This design was run with a modified .lib file in place of the original IHP SG13G2 PDK's. Gate delays, capacitances and power were changed (see the excerpt below), so these are not the results of the original IHP SG13G2. The PDK's .lef, .gds and wire RC files are unchanged.

--- config.mk ---
export PLATFORM = ihp-sg13g2
export DESIGN_NAME = pc_sequencer
export DESIGN_NICKNAME = d
export VERILOG_FILES = /design/src/rtl/pc_sequencer.sv
export SDC_FILE = /design/constraint.sdc
export NUM_CORES = 1
export LEC_CHECK = 0
export BUFFER_PORTS_ARGS = -buffer_cell sg13g2_buf_2
export CORE_MARGIN = 20
export CORE_UTILIZATION = 48
export DETAILED_ROUTE_END_ITERATION = 10
export LIB_FILES = /design/modified/sg13g2_stdcell_typ_1p20V_25C.lib
export PLACE_DENSITY = 0.78
export SYNTH_ARGS = -nofsm -noshare
export SYNTH_HDL_FRONTEND = slang
export SYNTH_SLANG_ARGS = --single-unit
export TNS_END_PERCENT = 30
--- constraint.sdc ---
create_clock -name clk -period 0.8 [get_ports clk]
set_input_delay 0.08 -clock clk [delete_from_list [all_inputs] [get_ports clk]]
set_output_delay 0.08 -clock clk [all_outputs]
set_load 0.01 [all_outputs]
--- src/rtl/pc_sequencer.sv ---
// Fetch-side PC sequencer: owns the fetch PC, issues imem requests and holds one instruction for decode.
// Optional PC_SEQ_STATS_EN adds fetch/squash counters on fetch_cnt_o and squash_cnt_o.
module pc_sequencer #(
  parameter int                AWIDTH   = 32,
  parameter int                DWIDTH   = 32,
  parameter logic [AWIDTH-1:0] BASEADDR = AWIDTH'(32'h0100_0000)
) (
  input  logic              clk,
  input  logic              reset,
  input  logic              ex_valid_i,
  input  logic              ex_branch_i,
  input  logic              ex_jump_i,
  input  logic              ex_brtaken_i,
  input  logic [AWIDTH-1:0] ex_target_i,
  output logic              imem_req_o,
  output logic [AWIDTH-1:0] imem_addr_o,
  input  logic              imem_gnt_i,
  input  logic              imem_rvalid_i,
  input  logic [DWIDTH-1:0] imem_rdata_i,
  output logic              insn_valid_o,
  output logic [DWIDTH-1:0] insn_o,
  output logic [AWIDTH-1:0] pc_o,
  input  logic              insn_ready_i,
  output logic              misalign_o,
  output logic [2:0]        state_o
`ifdef PC_SEQ_STATS_EN
  ,
  output logic [31:0]       fetch_cnt_o,
  output logic [31:0]       squash_cnt_o
`endif
);

  typedef enum logic [2:0] {S_IDLE, S_REQ, S_WAIT, S_DROP, S_HOLD} state_t;

  state_t              state_q, state_d;
  logic [AWIDTH-1:0]   pc_q, pc_d;
  logic [AWIDTH-1:0]   out_addr_q, out_addr_d;
  logic                valid_q, valid_d;
  logic [DWIDTH-1:0]   insn_q, insn_d;
  logic [AWIDTH-1:0]   pc_out_q, pc_out_d;
  logic                misalign_q, misalign_d;
  logic                req_q;
  logic                redirect;
  logic [AWIDTH-1:0]   target;
  logic                fetch_inc;
  logic                squash_inc;

  assign redirect = ex_valid_i && (ex_jump_i || (ex_branch_i && ex_brtaken_i));
  assign target   = ex_target_i & ~AWIDTH'(1);

  // Handshakes: imem request transfers when imem_req_o && imem_gnt_i; a response is one
  // imem_rvalid_i pulse; decode consumes the held word when insn_valid_o && insn_ready_i.
  always_comb begin
    state_d    = state_q;
    pc_d       = pc_q;
    out_addr_d = out_addr_q;
    valid_d    = valid_q;
    insn_d     = insn_q;
    pc_out_d   = pc_out_q;
    misalign_d = misalign_q | (redirect & ex_target_i[1]);
    fetch_inc  = 1'b0;
    squash_inc = 1'b0;
    case (state_q)
      S_IDLE: begin
        state_d = S_REQ;
        if (redirect) pc_d = target;
      end
      S_REQ: begin
        if (imem_gnt_i) out_addr_d = pc_q;
        if (redirect) begin
          pc_d = target;
          if (imem_gnt_i) state_d = S_DROP;
        end else if (imem_gnt_i) begin
          state_d = S_WAIT;
        end
      end
      S_WAIT: begin
        if (redirect) begin
          pc_d = target;
          if (imem_rvalid_i) begin
            state_d    = S_REQ;
            squash_inc = 1'b1;
          end else begin
            state_d = S_DROP;
          end
        end else if (imem_rvalid_i) begin
          valid_d  = 1'b1;
          insn_d   = imem_rdata_i;
          pc_out_d = out_addr_q;
          pc_d     = pc_q + AWIDTH'(4);
          state_d  = S_HOLD;
        end
      end
      S_HOLD: begin
        if (redirect) begin
          // A consumed instruction still counts as fetched; downstream squashes it.
          pc_d       = target;
          valid_d    = 1'b0;
          state_d    = S_REQ;
          fetch_inc  = insn_ready_i;
          squash_inc = ~insn_ready_i;
        end else if (insn_ready_i) begin
          valid_d   = 1'b0;
          state_d   = S_REQ;
          fetch_inc = 1'b1;
        end
      end
      S_DROP: begin
        if (redirect) pc_d = target;
        if (imem_rvalid_i) begin
          squash_inc = 1'b1;
          state_d    = S_REQ;
        end
      end
      default: state_d = S_IDLE;
    endcase
  end

  always_ff @(posedge clk or negedge reset) begin
    if (!reset) begin
      state_q    <= S_IDLE;
      pc_q       <= BASEADDR;
      out_addr_q <= BASEADDR;
      valid_q    <= 1'b0;
      insn_q     <= '0;
      pc_out_q   <= BASEADDR;
      misalign_q <= 1'b0;
      req_q      <= 1'b0;
    end else begin
      state_q    <= state_d;
      pc_q       <= pc_d;
      out_addr_q <= out_addr_d;
      valid_q    <= valid_d;
      insn_q     <= insn_d;
      pc_out_q   <= pc_out_d;
      misalign_q <= misalign_d;
      req_q      <= (state_d == S_REQ);
    end
  end

  assign imem_req_o   = req_q;
  assign imem_addr_o  = pc_q;
  assign insn_valid_o = valid_q;
  assign insn_o       = insn_q;
  assign pc_o         = pc_out_q;
  assign misalign_o   = misalign_q;
  assign state_o      = state_q;

`ifdef PC_SEQ_STATS_EN
  logic [31:0] fetch_cnt_q, squash_cnt_q;

  always_ff @(posedge clk or negedge reset) begin
    if (!reset) begin
      fetch_cnt_q  <= '0;
      squash_cnt_q <= '0;
    end else begin
      if (fetch_inc)  fetch_cnt_q  <= fetch_cnt_q + 32'd1;
      if (squash_inc) squash_cnt_q <= squash_cnt_q + 32'd1;
    end
  end

  assign fetch_cnt_o  = fetch_cnt_q;
  assign squash_cnt_o = squash_cnt_q;
`else
  logic unused_stats;
  assign unused_stats = fetch_inc ^ squash_inc;
`endif

endmodule

--- ihp-sg13g2_excerpts/config.mk ---
# Excerpt of ihp-sg13g2/config.mk
# A value set with ?= is a default, which the design's own settings replace.
export DONT_USE_CELLS += \
sg13g2_lgcp_1 \
sg13g2_sighold \
sg13g2_slgcp_1 \
sg13g2_dfrbp_2
export CORE_MARGIN ?= 17.5
export PLACE_DENSITY ?= 0.65
export MIN_ROUTING_LAYER    ?= Metal2
export MAX_ROUTING_LAYER    ?= Metal5
--- ihp-sg13g2_excerpts/tech.lef ---
# Excerpt of ihp-sg13g2/lef/sg13g2_tech.lef
LAYER Metal1
  TYPE ROUTING ;
  DIRECTION HORIZONTAL ;
  PITCH 0.42 ;
  WIDTH 0.16 ;
END Metal1
LAYER Metal2
  TYPE ROUTING ;
  DIRECTION VERTICAL ;
  PITCH 0.48 ;
  WIDTH 0.20 ;
END Metal2
LAYER Metal3
  TYPE ROUTING ;
  DIRECTION HORIZONTAL ;
  PITCH 0.42 ;
  WIDTH 0.20 ;
END Metal3
LAYER Metal4
  TYPE ROUTING ;
  DIRECTION VERTICAL ;
  PITCH 0.48 ;
  WIDTH 0.20 ;
END Metal4
LAYER Metal5
  TYPE ROUTING ;
  DIRECTION HORIZONTAL ;
  PITCH 0.42 ;
  WIDTH 0.20 ;
END Metal5
# Excerpt of ihp-sg13g2/lef/sg13g2_stdcell.lef
SITE CoreSite
  CLASS CORE ;
  SIZE 0.48 BY 3.78 ;
END CoreSite
--- ihp-sg13g2_excerpts/setRC.tcl ---
# Excerpt of ihp-sg13g2/setRC.tcl
# Resistance in kohm and capacitance in pF, per um of wire. Final timing uses extracted values instead.
set_layer_rc -layer Metal2 -resistance 2.53519E-03 -capacitance 1.69121E-04
set_layer_rc -layer Metal3 -resistance 1.54329E-03 -capacitance 1.82832E-04
set_layer_rc -layer Metal4 -resistance 6.31424E-04 -capacitance 1.66454E-04
set_layer_rc -layer Metal5 -resistance 6.84051E-04 -capacitance 8.57431E-05
set_wire_rc -signal -resistance 2.07259E-03 -capacitance 1.73072E-04
set_wire_rc -clock -resistance 2.48603E-03 -capacitance 1.44812E-04
--- ihp-sg13g2_excerpts/modified/cells.lib ---
/* modified .lib (not the original values) */
/* Excerpt of the modified library that the flow read. It holds, for a selection of cell families,
   the type with the most instances after synthesis (run 1). It also covers part of the worst setup
   path after layout (run 1). Delay tables are given for some arcs of that path, cut to the rows and
   columns near its slews and loads. Of an arc's conditions, only those that set its delay on the
   path are kept. Further tables are examples, with their first few index points only. Everything
   else is left out. */
/* /design/modified/sg13g2_stdcell_typ_1p20V_25C.lib (modified) */
library (sg13g2_stdcell_typ_1p20V_25C) {
  delay_model : table_lookup;
  capacitive_load_unit (1,pf);
  leakage_power_unit : "1pW";
  time_unit : "1ns";
  voltage_unit : "1V";
  nom_voltage : 1.2;
  power_lut_template (POWER_7x7ds1) {
    variable_1 : input_transition_time;
    variable_2 : total_output_net_capacitance;
  }
  lu_table_template (TIMING_DELAY_7x7ds1) {
    variable_1 : input_net_transition;
    variable_2 : total_output_net_capacitance;
  }
  power_lut_template (passive_POWER_7x1ds1) {
    variable_1 : input_transition_time;
  }
  cell (sg13g2_a22oi_1) {
    area : 10.8486;
    cell_leakage_power : 88.8736;
    pin (Y) {
      direction : "output";
      function : "!((A1*A2)+(B1*B2))";
      max_capacitance : 0.3;
      timing () {
        related_pin : "A2";
        timing_sense : negative_unate;
        timing_type : combinational;
        when : "(A1 * B1)";
        cell_rise (TIMING_DELAY_7x7ds1) {
          index_1 ("0.0186, 0.0966");
          index_2 ("0.001, 0.0234");
          values ( \
            "0.0503409, 0.157579", \
            "0.0749785, 0.18528" \
          );
        }
      }
    }
    pin (A1) {
      direction : "input";
      capacitance : 0.00297947;
    }
    pin (A2) {
      direction : "input";
      capacitance : 0.00297186;
    }
    pin (B1) {
      direction : "input";
      capacitance : 0.00291636;
    }
    pin (B2) {
      direction : "input";
      capacitance : 0.00289477;
    }
  }
  cell (sg13g2_and2_1) {
    area : 9.072;
    cell_leakage_power : 89.4465;
    pin (X) {
      direction : "output";
      function : "(A*B)";
      max_capacitance : 0.3;
      timing () {
        related_pin : "A";
        timing_sense : positive_unate;
        timing_type : combinational;
        cell_rise (TIMING_DELAY_7x7ds1) {
          index_1 ("0.0186, 0.0966, 0.174");
          index_2 ("0.001, 0.0234, 0.039");
          values ( \
            "0.0331487, 0.067541, 0.0893925", \
            "0.0492436, 0.0841225, 0.105936", \
            "0.0598055, 0.0950975, 0.117024" \
          );
        }
      }
    }
    pin (A) {
      direction : "input";
      capacitance : 0.00269511;
    }
    pin (B) {
      direction : "input";
      capacitance : 0.00268829;
    }
  }
  cell (sg13g2_buf_2) {
    area : 9.072;
    cell_leakage_power : 94.4034;
    pin (X) {
      direction : "output";
      function : "A";
      max_capacitance : 0.6;
      timing () {
        related_pin : "A";
        timing_sense : positive_unate;
        timing_type : combinational;
        cell_fall (TIMING_DELAY_7x7ds1) {
          index_1 ("0.0186, 0.0966");
          index_2 ("0.001, 0.0468");
          values ( \
            "0.0439543, 0.088249", \
            "0.0700767, 0.115307" \
          );
        }
      }
    }
    pin (A) {
      direction : "input";
      capacitance : 0.00201683;
    }
  }
  cell (sg13g2_dfrbpq_1) {
    area : 48.9888;
    cell_leakage_power : 433.939;
    pin (Q) {
      direction : "output";
      function : "IQ";
      max_capacitance : 0.3;
      timing () {
        related_pin : "CLK";
        timing_sense : non_unate;
        timing_type : rising_edge;
        cell_rise (TIMING_DELAY_7x7ds1) {
          index_1 ("0.0186, 0.0966, 0.174");
          index_2 ("0.001, 0.0234");
          values ( \
            "0.15006, 0.212694", \
            "0.186128, 0.249314", \
            "0.21077, 0.27384" \
          );
        }
      }
    }
    pin (CLK) {
      direction : "input";
      capacitance : 0.00279738;
      internal_power () {
        rise_power (passive_POWER_7x1ds1) {
          index_1 ("0.0186, 0.0966");
          values ( \
            "0.0110468, 0.0106605" \
          );
        }
      }
    }
    pin (D) {
      direction : "input";
      capacitance : 0.00143382;
    }
    pin (RESET_B) {
      direction : "input";
      capacitance : 0.00513753;
    }
    ff (IQ,IQN) {
      clear : "RESET_B'";
      clocked_on : "CLK";
      next_state : "D";
    }
  }
  cell (sg13g2_inv_1) {
    area : 5.4432;
    cell_leakage_power : 37.8019;
    pin (Y) {
      direction : "output";
      function : "!(A)";
      max_capacitance : 0.3;
      timing () {
        related_pin : "A";
        timing_sense : negative_unate;
        timing_type : combinational;
        cell_rise (TIMING_DELAY_7x7ds1) {
          index_1 ("0.0186, 0.0966");
          index_2 ("0.001, 0.0234, 0.039");
          values ( \
            "0.0127501, 0.0526361, 0.0794449", \
            "0.0246967, 0.078975, 0.106852" \
          );
        }
      }
    }
    pin (A) {
      direction : "input";
      capacitance : 0.00263805;
    }
  }
  cell (sg13g2_mux2_1) {
    area : 18.144;
    cell_leakage_power : 204.461;
    pin (X) {
      direction : "output";
      function : "(!S*A0)+(S*A1)";
      max_capacitance : 0.3;
      timing () {
        related_pin : "A0";
        timing_sense : positive_unate;
        timing_type : combinational;
        cell_rise (TIMING_DELAY_7x7ds1) {
          index_1 ("0.0186, 0.0966, 0.174");
          index_2 ("0.001, 0.0234, 0.039");
          values ( \
            "0.0396589, 0.0751092, 0.0973921", \
            "0.0574862, 0.0931036, 0.115435", \
            "0.0696176, 0.105683, 0.128086" \
          );
        }
      }
      internal_power () {
        related_pin : "S";
        rise_power (POWER_7x7ds1) {
          index_1 ("0.0186, 0.0966");
          index_2 ("0.001, 0.0234");
          values ( \
            "0.011346, 0.0118217", \
            "0.0112318, 0.0116834" \
          );
        }
      }
    }
    pin (A0) {
      direction : "input";
      capacitance : 0.00230786;
    }
    pin (A1) {
      direction : "input";
      capacitance : 0.00239423;
    }
    pin (S) {
      direction : "input";
      capacitance : 0.00419176;
    }
  }
  cell (sg13g2_nand2_1) {
    area : 7.2576;
    cell_leakage_power : 63.3716;
    pin (Y) {
      direction : "output";
      function : "!(A*B)";
      max_capacitance : 0.3;
    }
    pin (A) {
      direction : "input";
      capacitance : 0.00239532;
    }
    pin (B) {
      direction : "input";
      capacitance : 0.00247184;
    }
  }
  cell (sg13g2_nand4_1) {
    area : 10.8864;
    pin (Y) {
      direction : "output";
      function : "!(A*B*C*D)";
      max_capacitance : 0.3;
      timing () {
        related_pin : "D";
        timing_sense : negative_unate;
        timing_type : combinational;
        cell_fall (TIMING_DELAY_7x7ds1) {
          index_1 ("0.0186, 0.0966");
          index_2 ("0.001, 0.0234, 0.039");
          values ( \
            "0.0506033, 0.159143, 0.233898", \
            "0.0663643, 0.176891, 0.251866" \
          );
        }
      }
    }
    pin (A) {
      direction : "input";
      capacitance : 0.00238295;
    }
    pin (B) {
      direction : "input";
      capacitance : 0.00249858;
    }
    pin (C) {
      direction : "input";
      capacitance : 0.00251413;
    }
    pin (D) {
      direction : "input";
      capacitance : 0.00248945;
    }
  }
  cell (sg13g2_nor2_1) {
    area : 7.2576;
    cell_leakage_power : 58.8757;
    pin (Y) {
      direction : "output";
      function : "!(A+B)";
      max_capacitance : 0.3;
    }
    pin (A) {
      direction : "input";
      capacitance : 0.00246295;
    }
    pin (B) {
      direction : "input";
      capacitance : 0.00236444;
    }
  }
  cell (sg13g2_nor4_2) {
    area : 21.7728;
    pin (Y) {
      direction : "output";
      function : "!(A+B+C+D)";
      max_capacitance : 0.6;
      timing () {
        related_pin : "D";
        timing_sense : negative_unate;
        timing_type : combinational;
        cell_rise (TIMING_DELAY_7x7ds1) {
          index_1 ("0.0186, 0.0966");
          index_2 ("0.001, 0.0468, 0.078");
          values ( \
            "0.0348689, 0.190352, 0.29379", \
            "0.0484608, 0.204697, 0.308535" \
          );
        }
      }
    }
    pin (A) {
      direction : "input";
      capacitance : 0.00466469;
    }
    pin (B) {
      direction : "input";
      capacitance : 0.0046309;
    }
    pin (C) {
      direction : "input";
      capacitance : 0.00459437;
    }
    pin (D) {
      direction : "input";
      capacitance : 0.00448252;
    }
  }
  cell (sg13g2_o21ai_1) {
    area : 9.072;
    cell_leakage_power : 101.312;
    pin (Y) {
      direction : "output";
      function : "!((A1+A2)*B1)";
      max_capacitance : 0.3;
      timing () {
        related_pin : "A2";
        timing_sense : negative_unate;
        timing_type : combinational;
        cell_fall (TIMING_DELAY_7x7ds1) {
          index_1 ("0.0186, 0.0966");
          index_2 ("0.001, 0.0234");
          values ( \
            "0.0271325, 0.0922344", \
            "0.0431703, 0.116431" \
          );
        }
      }
      internal_power () {
        related_pin : "B1";
        rise_power (POWER_7x7ds1) {
          index_1 ("0.0186, 0.0966, 0.174");
          index_2 ("0.001, 0.0234, 0.039");
          values ( \
            "0.00188149, 0.00245205, 0.00244358", \
            "0.0017111, 0.00218983, 0.00223313", \
            "0.00187584, 0.00202912, 0.00218061" \
          );
        }
      }
    }
    pin (A1) {
      direction : "input";
      capacitance : 0.00320297;
    }
    pin (A2) {
      direction : "input";
      capacitance : 0.00317357;
    }
    pin (B1) {
      direction : "input";
      capacitance : 0.00304915;
    }
  }
  cell (sg13g2_or4_1) {
    area : 14.5152;
    cell_leakage_power : 109.216;
    pin (X) {
      direction : "output";
      function : "(A+B+C+D)";
      max_capacitance : 0.3;
      timing () {
        related_pin : "D";
        timing_sense : positive_unate;
        timing_type : combinational;
        cell_fall (TIMING_DELAY_7x7ds1) {
          index_1 ("0.0186, 0.0966");
          index_2 ("0.0234, 0.039");
          values ( \
            "0.118268, 0.140054", \
            "0.131899, 0.153487" \
          );
        }
      }
    }
    pin (A) {
      direction : "input";
      capacitance : 0.00183737;
    }
    pin (B) {
      direction : "input";
      capacitance : 0.00177298;
    }
    pin (C) {
      direction : "input";
      capacitance : 0.00174972;
    }
    pin (D) {
      direction : "input";
      capacitance : 0.00169143;
    }
  }
  cell (sg13g2_tielo) {
    area : 7.2576;
    cell_leakage_power : 29.5025;
    pin (L_LO) {
      direction : "output";
      function : "0";
    }
  }
}
The following results are with the modified .lib, not the original.
Use of the excerpt's cells after synthesis (run 1)
{ "synth_cell_usage": {"columns": ["cell", "count", "total_area_um2"], "rows": [
  ["dfrbpq_1", 131, 6417.5],
  ["o21ai_1", 78, 707.6],
  ["mux2_1", 71, 1288.2],
  ["nand2_1", 34, 246.8],
  ["inv_1", 32, 174.2],
  ["a22oi_1", 26, 282.1],
  ["buf_2", 17, 154.2],
  ["nand4_1", 15, 163.3],
  ["nor2_1", 13, 94.3],
  ["and2_1", 6, 54.4],
  ["or4_1", 4, 58.1],
  ["nor4_2", 1, 21.8],
  ["tielo", 1, 7.3],
  ["other types (20)", 117, 1489.6],
  ["total", 546, 11159.4]
]} }

Worst setup path after layout (run 1), arc by arc
Loads are pin plus wire capacitance. Wire resistance can move a delay away from a plain table lookup.
{ "layout_path_start": {"path_kind": "flip-flop to flip-flop", "launch_clk_at_ns": 0.2230} }
{ "layout_arcs": {"columns": ["cell", "pins", "edge_in_out", "wire_delay_in_ns", "in_slew_ns", "fanout", "output_load_pF", "arc_delay_ns"], "rows": [
  ["dfrbpq_1", "CLK->Q", "rise->rise", 0.0000, 0.0180, 2, 0.0066, 0.1655],
  ["nand4_1", "D->Y", "rise->fall", 0.0000, 0.0359, 1, 0.0035, 0.0662],
  ["buf_2", "A->X", "fall->fall", 0.0000, 0.0478, 6, 0.0242, 0.0761],
  ["or4_1", "D->X", "fall->fall", 0.0004, 0.0356, 4, 0.0243, 0.1222],
  ["buf_2", "A->X", "fall->fall", 0.0006, 0.0556, 3, 0.0166, 0.0715],
  ["nor4_2", "D->Y", "fall->rise", 0.0002, 0.0275, 1, 0.0108, 0.0698],
  ["o21ai_1", "A2->Y", "rise->fall", 0.0002, 0.0856, 1, 0.0089, 0.0663],
  ["a22oi_1", "A2->Y", "fall->rise", 0.0002, 0.0484, 1, 0.0062, 0.0851]
]} }
{ "layout_capture": {"t_arrival_ns": 0.9475, "required_ns": 0.8940, "path_slack_ns": -0.0535} }

The following results are with the modified .lib, not the original.
==> results of run 1 <==
## cells by family (layout without fill, tap and decap cells)
logic type             count (synthesis)  after routing  share of synthesized area [%]
multiplexers                          71             71                           11.5
flip-flops                           131            131                           57.5
AND/OR/NAND/NOR                      138            138                           11.6
other                                  1              2                         0.0650
buffers and inverters                 79            461                           8.05
AO/OA/AOI/OAI                        126            126                           11.2
## cell usage in the layout (no fill, tap or decap), types with 5 or more instances in the layout
cell type and count:
nand4_1 15, and2_1 6, inv_1 32, nor4_2 5, buf_4 11, dlygate4sd3_1 35, a22oi_1 26, a21oi_1 6
nor2b_1 5, a21o_1 12, dfrbpq_2 7, nand3_1 23, buf_16 16, buf_1 109, buf_8 36, buf_2 222
dfrbpq_1 124, nand2_1 33, nor2_1 12, o21ai_1 78, mux2_1 71, nor3_1 10
## Yosys cell counts (5+ instances only)
cell type | number | area, um2
buf_1 | 15 | 109
nand3_1 | 23 | 209
nor2b_1 | 5 | 45.4
nor3_1 | 12 | 109
a21oi_1 | 6 | 54.4
nand2_1 | 34 | 247
buf_4 | 5 | 72.6
nor2_1 | 13 | 94.3
o21ai_1 | 78 | 708
mux2_1 | 71 | 1290
buf_16 | 7 | 318
buf_2 | 17 | 154
a22oi_1 | 26 | 282
inv_1 | 32 | 174
nand4_1 | 15 | 163
nor4_1 | 5 | 54.4
a21o_1 | 12 | 152
and2_1 | 6 | 54.4
dfrbpq_1 | 131 | 6420
## layout make-up
| type | count | share of cell area [%] |
|---|---|---|
| tie | 2 | 0.0928 |
| clock buffer | 53 | 9.94 |
| timing repair buffer | 376 | 22.7 |
| sequential | 131 | 41.1 |
| inverter | 32 | 1.11 |
| multi-input combinational | 335 | 25.0 |
## where the power goes
part | internal [W] | switching, W | total (W)
Sequential | 0.0131 | 0.00101 | 0.0141
Clock | 0.00786 | 0.00223 | 0.0101
Combinational | 0.00459 | 0.00395 | 0.00853
Total | 0.0255 | 0.00718 | 0.0327
## registers in the layout, indices dropped and copies added, names as in the netlist
signal        cells
out_addr_q       31
insn_valid_o      1
imem_req_o        1
misalign_o        1
state_o           3
insn_o           32
pc_o             31
imem_addr_o      31
## layer usage
layer	up-vias	GRT usage, %	wire [um]
Metal1	2818	-	-
Metal2	2607	25.7	14800
Metal3	236	14.9	12200
Metal4	0	0.231	1480
Metal5	-	0	0
## worst register-to-register path, delay by kind of cell (launching register included)
kind                   cells  stage delay [ns]
AO/OA/AOI/OAI              2             0.16
buffers and inverters      2             0.15
flip-flops                 1             0.17
AND/OR/NAND/NOR            3             0.26
## what timing repair did
item | 4_1_cts | 5_1_grt
hold endpoints to repair | 35 | 0
hold buffers | 35 | 0
setup buffers | 6 | 19
resized for setup | 7 | 39
pin swaps | 9 | 28
endpoints found under the setup margin | 22 | 71
cloned | 0 | 0
## how the worst max path moves through the flow
stage                              start         endpoint  slack [ns]  depth (start not counted)
after CTS                 imem_addr_o[7]  imem_addr_o[25]       -0.02                          7
after floorplan           imem_addr_o[2]  imem_addr_o[25]       -0.03                          9
after global placement      ex_brtaken_i  imem_addr_o[27]       -0.02                          8
after global routing      imem_addr_o[8]  imem_addr_o[24]       -0.09                          7
after detailed placement    ex_brtaken_i  imem_addr_o[27]       -0.07                          9
final                     imem_addr_o[8]  imem_addr_o[24]       -0.05                          7
## through the flow
stage | worst slack [ns] | setup TNS, ns | total power, W | hold slack [ns]
floorplan | -0.0291 | -0.108 | 0.0179 | 0.154
global placement | -0.0233 | -0.328 | 0.0216 | 0.205
detailed placement | -0.0690 | -1.60 | 0.0219 | 0.205
CTS | -0.0193 | -0.118 | 0.0323 | 0.00346
global route | -0.0943 | -1.20 | 0.0340 | 0.00842
finish | -0.0535 | -0.406 | 0.0327 | 0.0152
==> summary.md, run 1 <==
| Metric | Value |
|---|---|
| Die X | `192 um` |
| Num rows | `39` |
| DRC violations left | `0` |
| Well Taps | `0` |
| P&R area growth vs syn | `40.1%` |
| Max FO, Critical Path | `6` |
| WP buf/inv | `2` |
| Full die area | `37,000 um2` |
| Vias in the first global route | `5,700` |
| Setup violators final | `15` |
| Wire per inst | `30.7 um` |
| Slew of the pin with the lowest slew margin | `0.174 ns` |
| Worst reg2reg path depth | `7` |
| Ys flop type | `dfrbpq_1` |
| PwrDens | `2090 nW/um2` |
| Max transition margin | `93.0%` |
| Register area | `6430 um2` |
| Core area | `22,400 um2` |
| WP data arrival | `0.95 ns` |
| Critical path's largest stage delay | `0.17 ns` |
| Largest net degree at the start of global routing | `17` |
| Total number of vias | `5,661` |
| CTS HTree Levels | `5` |
| Final hold vios | `0` |
| DRT Pass-1 Iters | `4` |
| F_max | `1.17 GHz` |
| Placed cells | `817` |
| Share of layout cells above drive strength 1 | `33.0%` |
| Required time worst endpoint | `0.89 ns` |
| CTS Root Buffer Type | `buf_8` |
| Io pins | `175` |
| Failing checks | `fanout limit, setup timing` |
| RSZ-0062 raised after global routing | `yes` |
| Multi-input combinational cell area | `3910 um2` |
| Max-fanout violation count | `1` |
| Gp weighted congestion | `0.542` |
| Final instance area | `15,600 um2` |
| Cell Area, Placed | `13,100 um2` |
| Peak VDD IR | `32.9 mV` |
| CTS tree | `built` |
| Hold path depth | `3` |
| Setup ws final | `-0.0535 ns` |
| Status | `finished with violations` |
| Worst path cell trace | `nand4_1, buf_2, or4_1, buf_2, nor4_2, o21ai_1, a22oi_1` |
| FF-to-FF End | `imem_addr_o[24]` |
| Final period utilization | `107%` |
| CTS Buf Count | `49` |
| Skew-Pair Late Insertion Delay | `0.23 ns` |
| Cells after Synth | `546` |
| DRT iter0 DRCs | `342` |
| P_leak | `329 nW` |
| Layout Cells excl Fill | `929` |
| Post-DP HPWL | `20.8 mm` |
| CP max-delay cell | `dfrbpq_1` |
| Drt total wl | `28.5 mm` |
| Top delay family on crit path | `simple AND/OR/NAND/NOR gates` |
| IO buf count | `171` |
| Synth unique cells | `33` |
| Core Util, Final | `69.7%` |
| Max cap viols | `0` |
| Net count, final | `1,000` |
| Bufs on Longest Clock Path | `3` |
| GR Util All Layers | `9.91%` |
| Worst setup EP type | `flip-flop` |
| Sequential share of the synthesized area | `57.5%` |
| Warnings, synthesis | `1` |
| Total gr overflow | `0` |
| Global-route wire length before repair | `41.4 mm` |
| R2r setup slk | `-0.05 ns` |
| Worst hold path startpoint | `ex_target_i[31]` |
| Crit path launch type | `flip-flop` |
| R2R Path Start | `imem_addr_o[8]` |
| Fill cells | `974` |
| Diode count | `0` |
| Crit path top cell by count | `buf_2` |
| Mapped Area | `11,200 um2` |
| Die height | `192 um` |
| Vias per cell | `6.09` |
| CTS sink cnt | `131` |
| Initial antenna violation count | `0` |
| Worst hold path type | `in2reg` |
| Crit Path Class | `reg2reg` |
| Initial Util | `49.8%` |
| Antenna Nets Post-Route | `0` |
| Worst hold endpoint | `imem_addr_o[31]` |
| Worst Skew | `0.00548 ns` |
| Flops & latches, synth | `131` |
| Clock-pin slew on the worst setup and hold paths | `0.02 ns` |
| Synthesized area per cell | `20.4 um2` |
| Pins Over Slew Limit | `0` |
| Min Tclk post-route | `0.853 ns` |
No activity file was read; power rests on OpenSTA's default activity.
==> inputs of run 2 (changes only) <==
--- a/config.mk
+++ b/config.mk
@@ -5,10 +5,10 @@
 export SDC_FILE = /design/constraint.sdc
 export NUM_CORES = 1
 export LEC_CHECK = 0
-export BUFFER_PORTS_ARGS = -buffer_cell sg13g2_buf_2
 export CORE_MARGIN = 20
-export CORE_UTILIZATION = 48
+export CORE_UTILIZATION = 56
 export DETAILED_ROUTE_END_ITERATION = 10
+export DONT_BUFFER_PORTS = 1
 export LIB_FILES = /design/modified/sg13g2_stdcell_typ_1p20V_25C.lib
 export PLACE_DENSITY = 0.78
 export SYNTH_ARGS = -nofsm -noshare
The following results are with the modified .lib, not the original.
==> summary.md, run 2 (synthesis results as in run 1) <==
| Metric | Value |
|---|---|
| Status | `finished with violations` |
| Failing checks | `hold timing, fanout limit, setup timing` |
| Gp weighted congestion | `0.622 (+15%)` |
| Worst path cell trace | `nand4_1, nor4_2, buf_1, and4_1, a21o_1, a22oi_1` |
| Crit path launch type | `flip-flop` |
| Slew of the pin with the lowest slew margin | `0.172 ns (-0.00242 ns)` |
| Antenna Nets Post-Route | `0 (unchanged)` |
| FF-to-FF End | `imem_addr_o[29]` |
| Largest net degree at the start of global routing | `129 (+112)` |
| CTS tree | `built` |
| Final hold vios | `48 (+48)` |
| Total gr overflow | `0 (unchanged)` |
| Diode count | `0 (unchanged)` |
| IO buf count | `0 (-100%)` |
| Final period utilization | `107% (about the same)` |
| Required time worst endpoint | `0.91 ns (+0.02 ns)` |
| DRT iter0 DRCs | `300 (-12%)` |
| Max cap viols | `0 (unchanged)` |
| Core area | `19,100 um2 (-15%)` |
| Max FO, Critical Path | `4 (-2)` |
| Setup TNS | `-0.322 ns (+0.0837 ns)` |
| Worst Skew | `0.0149 ns (+0.00941 ns)` |
| Io pins | `175 (unchanged)` |
| R2R Path Start | `imem_addr_o[16]` |
| DRT Pass-1 Iters | `4 (unchanged)` |
| CTS Buf Count | `49 (unchanged)` |
| Wire per inst | `34.9 um (+14%)` |
| Initial antenna violation count | `0 (unchanged)` |
| Share of layout cells above drive strength 1 | `16.4% (-17 points)` |
| Die height | `181 um (-5.9%)` |
| Worst hold path type | `in2async` |
| Post-DP HPWL | `17.9 mm (-14%)` |
| Skew-Pair Late Insertion Delay | `0.23 ns (about the same)` |
| Bufs on Longest Clock Path | `3 (unchanged)` |
| R2r setup slk | `-0.05 ns (about the same)` |
| Drt total wl | `26.4 mm (-7.5%)` |
| RSZ-0062 raised after global routing | `yes` |
| Max reg flops | `32 (unchanged)` |
| Initial Util | `58.3% (+8.6 points)` |
| P_leak | `259 nW (-21%)` |
| Vias in the first global route | `5,044 (-12%)` |
| CP max-delay cell | `dfrbpq_1` |
| Hold WS | `-0.0261 ns (-0.0414 ns)` |
| Die X | `181 um (-5.9%)` |
| Well Taps | `0 (unchanged)` |
| Layout Cells excl Fill | `755 (-19%)` |
| GR Util All Layers | `10.2% (+0.28 points)` |
| WP data arrival | `0.97 ns (+0.02 ns)` |
| P&R area growth vs syn | `30.9%` |
| CP endpoint | `imem_addr_o[29]` |
| Critical path's largest stage delay | `0.20 ns (+0.03 ns)` |
| CTS sink cnt | `131 (unchanged)` |
| Setup violators final | `16 (+1)` |
| Critical path launch point | `imem_addr_o[16]` |
| Max transition margin | `93.1% (+0.096 points)` |
| Num rows | `36 (-7.7%)` |
| Crit Path Class | `reg2reg` |
| Commonest cells after routing, fill and taps aside | `dfrbpq_1 (127), buf_1 (82), o21ai_1 (78)` |
| Peak VDD IR | `31.3 mV (-4.9%)` |
| F_max | `1.17 GHz (about the same)` |
| Min Tclk post-route | `0.853 ns (-0.000331 ns)` |
| PwrDens | `2120 nW/um2 (+1.4%)` |
| Vias per cell | `6.76 (+11%)` |
| Max-fanout violation count | `1 (unchanged)` |
| Full die area | `32,800 um2 (-11%)` |
| CTS Root Buffer Type | `buf_8` |
| DRC violations left | `0 (unchanged)` |
| Total number of vias | `5,103 (-9.9%)` |
| Clock-pin slew on the worst setup and hold paths | `0.02 ns (about the same)` |
| Placed cells | `610 (-25%)` |
| Commonest non-fill, non-tap cell in the layout | `dfrbpq_1` |
| Global-route wire length before repair | `37.9 mm (-8.5%)` |
| Setup ws final | `-0.0531 ns (+0.000331 ns)` |
| Pwr Total | `0.0310 W (-5.3%)` |
| Worst reg2reg path depth | `6 (-1)` |
| Worst setup EP type | `flip-flop` |
| CTS HTree Levels | `5 (unchanged)` |
| Net count, final | `825 (-18%)` |
| Pins Over Slew Limit | `0 (unchanged)` |
## run 2: cell type report
| cell class | instances | area, um2 |
|---|---|---|
| Inverter | 32 | 174 |
| Clock buffer | 54 | 1560 |
| Sequential cell | 131 | 6420 |
| Multi-Input combinational cell | 335 | 3900 |
| Timing Repair Buffer | 201 | 2530 |
| Tie cell | 2 | 14.5 |
| Fill cell | 703 | 4530 |
## run 2: how the worst min path moves through the flow
stage                startpoint         endpoint  cells after the start
5_1_grt              ex_valid_i   imem_addr_o[1]                      3
2_1_floorplan     imem_rvalid_i       state_o[1]                      1
4_1_cts         ex_target_i[20]  imem_addr_o[20]                      3
6_report                  reset          pc_o[8]                      0
3_5_place_dp   imem_rdata_i[29]       insn_o[29]                      1
3_3_place_gp         ex_valid_i       misalign_o                      2
## run 2: where the power goes
part           total, W  internal, W  switching (W)
registers        0.0147       0.0131        0.00162
clock network    0.0101      0.00787        0.00219
logic           0.00621      0.00335        0.00287
total            0.0310       0.0243        0.00668
## run 2: metrics by stage
step / utilization (%) / cell area (um2) / worst slack (ns)
6_report: 76.3 / 14600 / -0.0531
4_1_cts: 73.0 / 14000 / -0.0244
3_5_place_dp: 59.0 / 11300 / -0.0805
5_1_grt: 76.3 / 14600 / -0.109
2_1_floorplan: - / 11200 / -0.0291
3_3_place_gp: 59.0 / 11300 / -0.0489
## run 2: routing by layer
| metal | up-vias | global-route usage [%] | wire length [um] |
|---|---|---|---|
| Metal5 | - | 0 | 41 |
| Metal4 | 7 | 0.245 | 1070 |
| Metal3 | 168 | 16.2 | 11800 |
| Metal2 | 2471 | 25.4 | 13500 |
| Metal1 | 2457 | - | - |
## run 2: what timing repair did
item                                   in CTS  in global routing
setup buffers                               4                 21
hold buffers                               61                  6
setup endpoints to repair                  35                 83
pin swaps                                   7                 34
endpoints found under the hold margin      66                  6
resized for setup                          17                 60
## run 2: worst max-delay path, delay by kind of cell, from the launching register on
family                 cells  cell delay [ns]
AOI/OAI and AO/OA          2             0.12
DFF                        1             0.20
buffers and inverters      1             0.07
and+or+nand+nor            3             0.36
==> inputs of run 3 (changes only) <==
--- a/config.mk
+++ b/config.mk
@@ -11,6 +11,7 @@
 export DONT_BUFFER_PORTS = 1
 export LIB_FILES = /design/modified/sg13g2_stdcell_typ_1p20V_25C.lib
 export PLACE_DENSITY = 0.78
+export SKIP_CTS_REPAIR_TIMING = 1
 export SYNTH_ARGS = -nofsm -noshare
 export SYNTH_HDL_FRONTEND = slang
 export SYNTH_SLANG_ARGS = --single-unit
The following results are with the modified .lib, not the original.
==> summary.md, run 3 (synthesis results as in run 1) <==
| Metric | Value |
|---|---|
| Status | `finished with violations` |
| Failing checks | `hold timing, fanout limit, setup timing` |
| DRT Pass-1 Iters | `5 (+1)` |
| Pwr Total | `0.0307 W (-0.81%)` |
| Total number of vias | `4,961 (-2.8%)` |
| Total gr overflow | `0 (unchanged)` |
| Fill cells | `736 (+4.7%)` |
| Drt total wl | `26.0 mm (-1.4%)` |
| CTS Root Buffer Type | `buf_8` |
| Min Tclk post-route | `0.842 ns (-0.0111 ns)` |
| Io pins | `175 (unchanged)` |
| Max-fanout violation count | `2 (+1)` |
| Crit path launch type | `flip-flop` |
| Clock-pin slew on the worst setup and hold paths | `0.02 ns (about the same)` |
| Commonest cells after routing, fill and taps aside | `dfrbpq_1 (126), buf_1 (87), o21ai_1 (78)` |
| Well Taps | `0 (unchanged)` |
| Peak VDD IR | `23.0 mV (-26%)` |
| Bufs on Longest Clock Path | `3 (unchanged)` |
| RSZ-0062 raised after global routing | `yes` |
| Max reg flops | `32 (unchanged)` |
| F_max | `1.19 GHz (+1.3%)` |
| Crit Path Class | `reg2reg` |
| CTS Buf Count | `49 (unchanged)` |
| Cell Area, Placed | `11,300 um2 (unchanged)` |
| Core Util, Final | `74.2% (-2.1 points)` |
| Commonest non-fill, non-tap cell in the layout | `dfrbpq_1` |
| IO buf count | `0 (unchanged)` |
| Setup violators final | `11 (-5)` |
| Worst Skew | `0.0213 ns (+0.00646 ns)` |
| Final instance area | `14,200 um2 (-2.8%)` |
| DRT iter0 DRCs | `212 (-29%)` |
| PwrDens | `2160 nW/um2 (+2.0%)` |
| Hold WS | `-0.0322 ns (-0.00601 ns)` |
| Max cap viols | `0 (unchanged)` |
| Net count, final | `803 (-2.7%)` |
| Max FO, Critical Path | `6 (+2)` |
| Full die area | `32,800 um2 (unchanged)` |
| Largest net degree at the start of global routing | `132 (+2.3%)` |
| Setup TNS | `-0.208 ns (+0.114 ns)` |
| Gp weighted congestion | `0.622 (unchanged)` |
| Max transition margin | `80.0% (-13 points)` |
| Antenna Nets Post-Route | `0 (unchanged)` |
| CTS sink cnt | `131 (unchanged)` |
| Post-DP HPWL | `17.9 mm (unchanged)` |
| Vias per cell | `6.77 (+0.14%)` |
| Initial Util | `58.3% (unchanged)` |
| Die X | `181 um (unchanged)` |
| Num rows | `36 (unchanged)` |
| Required time worst endpoint | `0.90 ns (about the same)` |
| Share of layout cells above drive strength 1 | `15.1% (-1.3 points)` |
| P_leak | `266 nW (+2.9%)` |
| Final period utilization | `105% (-1.4 points)` |
| Worst hold path type | `in2async` |
| P&R area growth vs syn | `27.2%` |
| Wire per inst | `35.5 um (+1.5%)` |
| DRC violations left | `0 (unchanged)` |
| Pins Over Slew Limit | `0 (unchanged)` |
| Layout Cells excl Fill | `733 (-2.9%)` |
| Die height | `181 um (unchanged)` |
| Initial antenna violation count | `0 (unchanged)` |
| Setup ws final | `-0.0421 ns (+0.0111 ns)` |
| Slew of the pin with the lowest slew margin | `0.501 ns (+0.329 ns)` |
| GR Util All Layers | `9.49% (-0.70 points)` |
| Worst setup EP type | `flip-flop` |
| Diode count | `0 (unchanged)` |
| Placed cells | `610 (unchanged)` |
| Core area | `19,100 um2 (unchanged)` |
| R2r setup slk | `-0.04 ns (about the same)` |
| Final hold vios | `32 (-33%)` |
| Global-route wire length before repair | `35.2 mm (-7.3%)` |
| CTS tree | `built` |
| CTS HTree Levels | `5 (unchanged)` |
| WP data arrival | `0.94 ns (-0.03 ns)` |
| Skew-Pair Late Insertion Delay | `0.24 ns (about the same)` |
| Vias in the first global route | `4,735 (-6.1%)` |
==> run 3: changes by cell type in the layout (fill, tap and decap cells not counted), moves of 2 or more <==
cell and delta:
buf_8 -3, buf_1 +5, buf_2 -6, dlygate4sd3_1 -16, buf_4 -2, nor4_1 +2
nor4_2 -2
==> run 3: where the power goes <==
| part | switching, W | internal, W |
|---|---|---|
| clock | 0.00225 | 0.00788 |
| sequential | 0.00165 | 0.0131 |
| combinational | 0.00276 | 0.00310 |
| total | 0.00666 | 0.0241 |
==> run 3: area by class of cell <==
class                      count  area (um2)  share of cell area [%]
sequential                   131        6430                    45.3
multi-input combinational    335        3870                    27.3
timing repair buffer         179        2150                    15.2
clock buffer                  54        1560                    11.0
inverter                      32         174                    1.23
tie                            2        14.5                   0.102
==> run 3: final timing paths <==
check	from	end	cells past startpoint
max	state_o[2]	imem_addr_o[30]	8
min in group clk	ex_target_i[18]	imem_addr_o[18]	2
max in group asynchronous	reset	pc_o[7]	1
min	reset	imem_addr_o[7]	0
max reg2reg	state_o[2]	imem_addr_o[30]	8
min reg2reg	out_addr_q[15]	out_addr_q[15]	2
==> run 3: critical path: stages (launching register included) <==
cell	delay [ns]
dfrbpq_1	0.17
buf_2	0.07
nand3b_1	0.05
nor2_1	0.02
nand2b_2	0.08
buf_8	0.06
buf_1	0.04
buf_1	0.07
a221oi_1	0.13
==> run 3: stage by stage <==
step           setup slack (ns)  hold WS (ns)
3_3_place_gp            -0.0489         0.161
2_1_floorplan           -0.0291         0.154
6_report                -0.0421       -0.0322
3_5_place_dp            -0.0805         0.162
4_1_cts                 -0.0465       -0.0835
5_1_grt                  -0.106       0.00645
==> run 3: per-layer routing <==
layer   GRT usage, %  wire length (um)  part of all wire, %  vias up
Metal5             0                10                0.038        -
Metal4         0.354               967                  3.7        2
Metal3          15.7             11600                   45      154
Metal2          22.7             13500                   52     2383
Metal1             -                 -                    -     2422
